File: src/rtl/pc_pkg.sv
// Shared constants for the PC pipeline: reset PC, NOP bubble PC, fetch step.
package pc_pkg;

  localparam logic [31:0] RESET_PC_DEFAULT  = 32'h0100_0000;
  localparam logic [31:0] BUBBLE_PC_DEFAULT = 32'h0000_0073;
  localparam int unsigned PC_INCR           = 4;

endpackage

File: src/rtl/pc_stage_reg.sv
// One pipeline slot: PC plus valid flag with hold, bubble and load behaviour.
// Priority is reset, then bubble, then hold, then load.
module pc_stage_reg #(
  parameter int             XLEN        = 32,
  parameter logic [XLEN-1:0] RESET_PC   = '0,
  parameter logic [XLEN-1:0] BUBBLE_PC  = '0,
  parameter bit             RESET_VALID = 1'b0
) (
  input  logic            clock,
  input  logic            reset,
  input  logic            hold,
  input  logic            bubble,
  input  logic [XLEN-1:0] d_pc,
  input  logic            d_valid,
  output logic [XLEN-1:0] pc,
  output logic            valid
);

  // Slot register: squash to the bubble PC, keep the current value, or load.
  always_ff @(posedge clock) begin
    if (reset) begin
      pc    <= RESET_PC;
      valid <= RESET_VALID;
    end else if (bubble) begin
      pc    <= BUBBLE_PC;
      valid <= 1'b0;
    end else if (!hold) begin
      pc    <= d_pc;
      valid <= d_valid;
    end
  end

endmodule

File: src/rtl/pc_pipeline.sv
// PC pipeline: fetch PC generation plus NSTAGES registered PC/valid slots
// with redirect (squash young stages) and stall (hold front, insert bubble).
module pc_pipeline
  import pc_pkg::*;
#(
  parameter int              XLEN        = 32,
  parameter int              NSTAGES     = 5,
  parameter logic [XLEN-1:0] RESET_PC    = XLEN'(RESET_PC_DEFAULT),
  parameter int              KILL_DEPTH  = 2,
  parameter int              STALL_STAGE = 1,
  parameter logic [XLEN-1:0] BUBBLE_PC   = XLEN'(BUBBLE_PC_DEFAULT)
) (
  input  logic                    clock,
  input  logic                    reset,
  input  logic                    redirect,
  input  logic [XLEN-1:0]         redirect_target,
  input  logic                    stall,
  output logic [NSTAGES*XLEN-1:0] pc_out,
  output logic [NSTAGES-1:0]      valid_out,
  output logic [15:0]             redirect_cnt
);

  // Elaboration-time parameter legality checks.
  if (NSTAGES < 2 || NSTAGES > 8) begin : g_bad_nstages
    $error("pc_pipeline: NSTAGES must be within 2..8");
  end
  if (KILL_DEPTH < 1 || KILL_DEPTH > NSTAGES - 1) begin : g_bad_kill_depth
    $error("pc_pipeline: KILL_DEPTH must be within 1..NSTAGES-1");
  end
  if (STALL_STAGE < 0 || STALL_STAGE > NSTAGES - 2) begin : g_bad_stall_stage
    $error("pc_pipeline: STALL_STAGE must be within 0..NSTAGES-2");
  end
  if (XLEN < 3) begin : g_bad_xlen
    $error("pc_pipeline: XLEN must be at least 3");
  end

  logic [XLEN-1:0]    stage_pc   [NSTAGES];
  logic [XLEN-1:0]    stage_d_pc [NSTAGES];
  logic [NSTAGES-1:0] stage_valid;
  logic [NSTAGES-1:0] stage_d_valid;
  logic [NSTAGES-1:0] stage_hold;
  logic [NSTAGES-1:0] stage_bubble;
  logic [15:0]        redirect_cnt_reg;

  // Redirect targets are word aligned; the low two bits are dropped.
  logic unused_target_bits;
  assign unused_target_bits = ^redirect_target[1:0];

  for (genvar gi = 0; gi < NSTAGES; gi++) begin : g_stage
    if (gi == 0) begin : g_fetch
      // Fetch: redirect wins over stall; otherwise step by one instruction.
      assign stage_d_pc[gi]    = redirect ? {redirect_target[XLEN-1:2], 2'b00}
                                          : stage_pc[gi] + XLEN'(PC_INCR);
      assign stage_d_valid[gi] = 1'b1;
      assign stage_hold[gi]    = stall & ~redirect;
      assign stage_bubble[gi]  = 1'b0;
    end else begin : g_later
      localparam bit KILLED   = (gi <= KILL_DEPTH);
      localparam bit HELD     = (gi <= STALL_STAGE);
      localparam bit BUB_SLOT = (gi == STALL_STAGE + 1);
      assign stage_d_pc[gi]    = stage_pc[gi-1];
      assign stage_d_valid[gi] = stage_valid[gi-1];
      assign stage_hold[gi]    = ~redirect & stall & HELD;
      assign stage_bubble[gi]  = (redirect & KILLED) | (~redirect & stall & BUB_SLOT);
    end

    pc_stage_reg #(
      .XLEN        (XLEN),
      .RESET_PC    (RESET_PC),
      .BUBBLE_PC   (BUBBLE_PC),
      .RESET_VALID (gi == 0)
    ) u_stage (
      .clock   (clock),
      .reset   (reset),
      .hold    (stage_hold[gi]),
      .bubble  (stage_bubble[gi]),
      .d_pc    (stage_d_pc[gi]),
      .d_valid (stage_d_valid[gi]),
      .pc      (stage_pc[gi]),
      .valid   (stage_valid[gi])
    );

    assign pc_out[gi*XLEN +: XLEN] = stage_pc[gi];
  end

  // Saturating count of accepted redirects.
  always_ff @(posedge clock) begin
    if (reset) begin
      redirect_cnt_reg <= 16'h0000;
    end else if (redirect && redirect_cnt_reg != 16'hFFFF) begin
      redirect_cnt_reg <= redirect_cnt_reg + 16'h0001;
    end
  end

  assign valid_out    = stage_valid;
  assign redirect_cnt = redirect_cnt_reg;

endmodule

File: config.mk
export PLATFORM = asap7
export DESIGN_NAME = pc_pipeline
export DESIGN_NICKNAME = d
export VERILOG_FILES = /design/src/rtl/pc_pkg.sv /design/src/rtl/pc_stage_reg.sv /design/src/rtl/pc_pipeline.sv
export SDC_FILE = /design/constraint.sdc
export NUM_CORES = 1
export LEC_CHECK = 0
export ABC_CLOCK_PERIOD_IN_PS = 420
export BUFFER_PORTS_ARGS = -buffer_cell BUFx3_ASAP7_75t_R
export CORE_UTILIZATION = 48
export CORNER = WC
export DETAILED_ROUTE_END_ITERATION = 7
export PLACE_DENSITY = 0.77
export RECOVER_POWER = 100
export SLEW_MARGIN = 30
export SYNTH_ARGS = -nofsm -noshare
export SYNTH_HDL_FRONTEND = slang
export SYNTH_SLANG_ARGS = --single-unit
File: constraint.sdc
# times in ps, capacitances in fF
create_clock -name clock -period 420 [get_ports clock]
set_clock_uncertainty 10 [all_clocks]
set_input_delay 21 -clock clock [delete_from_list [all_inputs] [get_ports clock]]
set_output_delay 21 -clock clock [all_outputs]
set_load 3 [all_outputs]
# ---- After elaboration in Yosys (flattened, before gate mapping)
# Cells that the tools add are included.
# W data, S select, Z words.
dict set report op_classes {
  n_addsub 2
  n_eq_ne 2
  mux 4
  bitwise 3
  reduce_logical 3
}
# operator n
set ops {}
lappend ops {{$mux W25} 3}
lappend ops {{$add A32 B3 Y32 const B} 1}
lappend ops {{$mux W32} 1}
lappend ops {{$add A16 B1 Y16 const B} 1}
lappend ops {{$ne A16 B16 Y1 const B} 1}
lappend ops {{$reduce_or A2 Y1} 2}
lappend ops {{$ne A2 B2 Y1 const B} 1}
lappend ops {{$and A1 B1 Y1} 1}
lappend ops {{$logic_and A1 B1 Y1} 1}
lappend ops {{$not A1 Y1} 1}
lappend ops {{$or A1 B1 Y1} 1}
dict set report totals {
  register_bits 180
  wordCells 26
}

# ---- Depth between registers and ports, before layout
dict set report depth {
  depth_word 4
  ltp_mapped 7
  ltp_nobuf 5
}

# ---- Hierarchy
# A second synthesis with hierarchy kept.
dict set report hier_totals {
  cells_unflattened 1128
  area_unflattened_um2 143.496
}
# module n_inst cells_each area_each_um2 seq_area_each_um2
set by_module_without_submodules {}
lappend by_module_without_submodules {{pc_stage_reg at g_stage[1].u_stage ...} 4 177 23.284 9.623}
lappend by_module_without_submodules {pc_pipeline 1 243 27.163 4.666}
lappend by_module_without_submodules {{pc_stage_reg at g_stage[0].u_stage} 1 177 23.197 9.623}

# ---- Worst setup path before layout
# OpenSTA, ideal clock, no wires.
dict set report synth_path {
  path_type {flip-flop to flip-flop}
  start {register g_stage[0].u_stage.pc[6]}
  end {register g_stage[0].u_stage.pc[18]}
  arrival_time_ps 428.7
  required_time_ps 382.4
  slack_ps -46.3
  path_stages_with_launch 8
  n_path_buf 2
  synth_period_minus_slack_ps 466.3
  cell_sequence {DFFHQNx1 OR4x2 OR3x1 BUFx3 OR3x1 OAI21x1 AO32x1 BUFx2}
}
dict set report synth_between {
  elab_chain_cells 2
}
# item line_no
set synth_rtl {}
lappend synth_rtl {{start, declared} pc_stage_reg.sv:15} ;# output logic [XLEN-1:0] pc,
lappend synth_rtl {{start signal, assigned} pc_stage_reg.sv:28} ;# pc <= d_pc;
lappend synth_rtl {{$add A32 B3 Y32} pc_pipeline.sv:53} ;# : stage_pc[gi] + XLEN'(PC_INCR);
lappend synth_rtl {{$mux W32} pc_pipeline.sv:52} ;# assign stage_d_pc[gi] = redirect ? {redirect_target[XLEN-1:2], 2'b00}
# No other way between the ends.
# A chain may end at the register's enable or synchronous reset.

# ---- Final worst setup path
dict set report layout_path {
  start {register g_stage[0].u_stage.pc[4]}
  end {register g_stage[0].u_stage.pc[30]}
}
# The elaborated chain is that of the path after synthesis.

==> summary.md <==
| Metric | Value |
|---|---|
| Failing checks | `setup timing` |
| Initial DRC Count | `between 100 and 150` |
| First-pass GRT wire length | `roughly 3.3 mm` |
| Max-Cap Viols | `0` |
| Setup WS pre-CTS | `-8.63 ps` |
| Detail Route Antenna Nets | `0` |
| Post-synth top area share | `49.3%` |
| Nets | `1157` |
| Reg power frac | `48.0%` |
| Worst EP required | `about 520 ps` |
| Initial core utilization | `between 40% and 50%` |
| Cell Area, Synth | `103 um2` |
| Psw | `219 uW` |
| FMAX | `2340 MHz` |
| RSZ-0062 raised after global routing | `true` |
| Worst hold path type | `in -> reg` |
| Post-Syn Area per Cell | `around 0.13 um2` |
| Drt wl/cell | `1.70 um` |
| Critical path's top delay family | `simple AND/OR/NAND/NOR gates` |
| Synth unique cells | `30` |
| M4 routed WL | `194 um` |
| Switch share | `between 20% and 30%` |
| Worst VDD drop | `around 0.0028 V` |
| GPL Wtd Cong | `0.546` |
| Pin count of the biggest net entering global routing | `55` |
| Reg2Reg Capture Point | `g_stage[0].u_stage.pc[30]` |
| Die area | `between 200 and 300 um2` |
| Worst reg2reg path startpoint | `g_stage[0].u_stage.pc[4]` |
| Top post-synthesis cells by area | `DFFHQNx1 49%, NOR2x1 8.5%, INVx1 7.6%, BUFx2 6.2%, OA211x2 3.5%` |
| Routed wl M3 | `~1.0 mm` |
| Post-DP HPWL | `1.58 mm` |
| Row Count | `53` |
| GRT Total Usage | `9.16%` |
| Worst setup EP type | `flop` |
| P&R area growth vs syn | `30.5%` |
| Syn. warnings | `1` |
| Leakage | `roughly 1800 nW` |
| Worst path depth | `6` |
| Max Root-Sink Buffers | `2` |
| Inserted Diodes | `0` |
| Clock share of power | `40.1%` |
| Crit path launch | `g_stage[0].u_stage.pc[4]` |
| Comb power frac | `11.9%` |
| DR pass1 iterations | `4` |
| Final setup viols | `11` |
| Die Span X | `16.6 um` |
| Cts bufs inserted | `17` |
| CP Launch Type | `flop` |
| Crit-path max cell delay | `slightly above 80 ps` |
| Die height | `between 15 and 20 um` |
| Routed WL | `about 2.1 mm` |
| CTS tree | `built` |
| Sequential fraction of the synthesis area | `49.3%` |
| DRT M2 WL | `between 800 and 900 um` |
| Status | `complete, but fails checks` |
| Synth Register Bits | `174` |
| Skew-Pair Late Insertion Delay | `about 130 ps` |
| Number of global-route vias before repair | `slightly below 7000` |
| Critical Path, Cell by Cell | `OR4x2, OR3x2, BUFx6f, OR3x1, AND3x1, OR4x1` |
| Congestion Overflow GR | `0` |
| Crit-path max FO | `6` |
| Root Buffer | `BUFx4` |
| Cell count after synthesis | `823` |
| Period utilization | `102%` |
| Drt drc | `0` |
| Fin crit period | `roughly 430 ps` |
| Critical Path AT | `532 ps` |
| Post-layout worst setup margin | `-7.34 ps` |
| Crit path buf inv count | `1` |
| Tightest Pin Transition | `between 200 and 250 ps` |
| Core area | `around 210 um2` |
| WS Path Type | `reg -> reg` |
| Hold Vio Cnt, Final | `0` |
| P per Cell Area | `between 6000 and 7000 nW/um2` |
| Clock-pin slew on the worst setup and hold paths | `between 20 and 30 ps` |
| Vias per cell | `roughly 6.0` |
| Ports | `217` |
| Critical Path Slowest Stage Cell | `DFFHQNx1` |
| Sum Neg Setup Slack | `-37.5 ps` |
| Yosys top cell by area | `DFFHQNx1` |
| H-tree Lvls | `4` |
| Via Count | `roughly 7500` |
| Clock sinks | `approximately 170` |
| Critical path destination | `g_stage[0].u_stage.pc[30]` |
| Slew Limit Fails | `0` |
| Fillers | `about 1100` |
| Cell depth of the worst flop-to-flop path | `6` |
| Cell Int Power | `between 600 and 700 uW` |
| Slew HR | `roughly a quarter` |
| Largest register FFs | `roughly 150` |
| IO buf count | `about 210` |
| Setup slack, reg-to-reg | `-7 ps` |
| Layout cell share with drive strength beyond 1 | `between 40% and 50%` |
## layer usage
metal | vias to the layer above | GRT usage [%] | part of all wire [%]
M1 | 3081 | - | -
M2 | 3772 | 20.7 | 39
M3 | 484 | 18.1 | 47
M4 | 126 | 3.04 | 9.2
M5 | 0 | 2.90 | 4.0
M6 | 0 | 0 | 0
M7 | - | 0 | 0
## logic make-up after synthesis
| family | Yosys count | share of synthesized area (%) |
|---|---|---|
| buffers and inverters | 268 | 14.0 |
| AND/OR/NAND/NOR | 255 | 22.2 |
| flip-flops | 174 | 49.3 |
| AO/OA/AOI/OAI | 103 | 11.0 |
| XOR/XNOR | 21 | 3.33 |
| other | 2 | 0.0850 |
## worst min-delay path, delay by kind of cell
kind,cells,cell delay [ps]
AO/OA/AOI/OAI,1,15
buffers and inverters,4,123
## layout by cell type, fill, tap and decap left out, drive strengths merged
| master | n |
|---|---|
| BUF | 388 |
| INV | 186 |
| DFFHQN | 174 |
| NOR2 | 100 |
| NAND2 | 39 |
| OA211 | 31 |
| OR3 | 29 |
| AND2 | 26 |
| AND3 | 24 |
| AO21 | 23 |
| OR4 | 23 |
| XNOR2 | 20 |
| OA21 | 17 |
| AO32 | 11 |
| OAI21 | 10 |
| OR2 | 7 |
| AOI21 | 5 |
| OR5 | 5 |
| CKINVDC | 4 |
| AO221 | 3 |
| AOI211 | 2 |
| TIELO | 2 |
| NOR3 | 1 |
| AND4 | 1 |
| AOI22 | 1 |
| XOR2 | 1 |
| TIEHI | 1 |
## cells in the mapped netlist (all sizes together)
cell type	n
INV	178
DFFHQN	174
NOR2	100
BUF	90
NAND2	39
OA211	31
OR3	29
AND2	26
AND3	24
AO21	23
OR4	23
XNOR2	20
OA21	17
AO32	11
OAI21	10
OR2	7
AOI21	5
OR5	5
AO221	3
AOI211	2
AND4	1
AOI22	1
NOR3	1
TIEHI	1
TIELO	1
XOR2	1
## cell type report
class                   count  area, um2  share of cell area [%]
clock buffers              20       4.13                    3.07
clock inverters            12       2.20                    1.64
inverters                 178       7.80                    5.81
multi-input cells         379       37.7                    28.0
flip-flops and latches    174       50.7                    37.8
well taps                 106       3.09                    2.30
tie cells                   3      0.131                  0.0977
repair buffers            368       28.6                    21.3
## metrics by stage
| step | instances | util, % | power (mW) | hold WS, ps | area (um2) |
|---|---|---|---|---|---|
| final | 1240 | 64.4 | 0.846 | 2.92 | 134 |
| after global routing | 1240 | 64.4 | 0.866 | -1.99 | 134 |
| after CTS | 1226 | 64.6 | 0.850 | 0.487 | 135 |
| after detailed placement | 1108 | 58.6 | 0.511 | 65.1 | 122 |
| after global placement | 1108 | 58.6 | 0.510 | 64.1 | 122 |
| after floorplan | 824 | - | 0.483 | 40.2 | 103 |
## power by group through the flow
stage	clock, mW	combinational, mW	sequential (mW)
final	0.339	0.101	0.406
after global routing	0.353	0.106	0.407
after CTS	0.341	0.102	0.406
after detailed placement	0	0.0911	0.420
after global placement	0	0.0906	0.420
after floorplan	0	0.0632	0.420
## worst min path at each step
| stage | startpoint | endpoint | slack (ps) | cells past startpoint |
|---|---|---|---|---|
| after floorplan | redirect_target[7] | g_stage[0].u_stage.pc[7] | 40 | 2 |
| after global placement | g_stage[3].u_stage.pc[24] | g_stage[4].u_stage.pc[24] | 64 | 1 |
| after detailed placement | g_stage[3].u_stage.pc[24] | g_stage[4].u_stage.pc[24] | 65 | 1 |
| after CTS | redirect_target[26] | g_stage[0].u_stage.pc[26] | 0.5 | 5 |
| after global routing | reset | redirect_cnt[2] | -2 | 5 |
| final | reset | redirect_cnt[5] | 3 | 5 |
## what timing repair did
action,4_1_cts,5_1_grt
endpoints found under the setup margin,14,19
pin swaps,4,15
hold buffers,86,4
hold endpoints to repair,35,5
resized for setup,4,5
setup buffers,0,8
No activity file was read; power rests on OpenSTA's default activity.
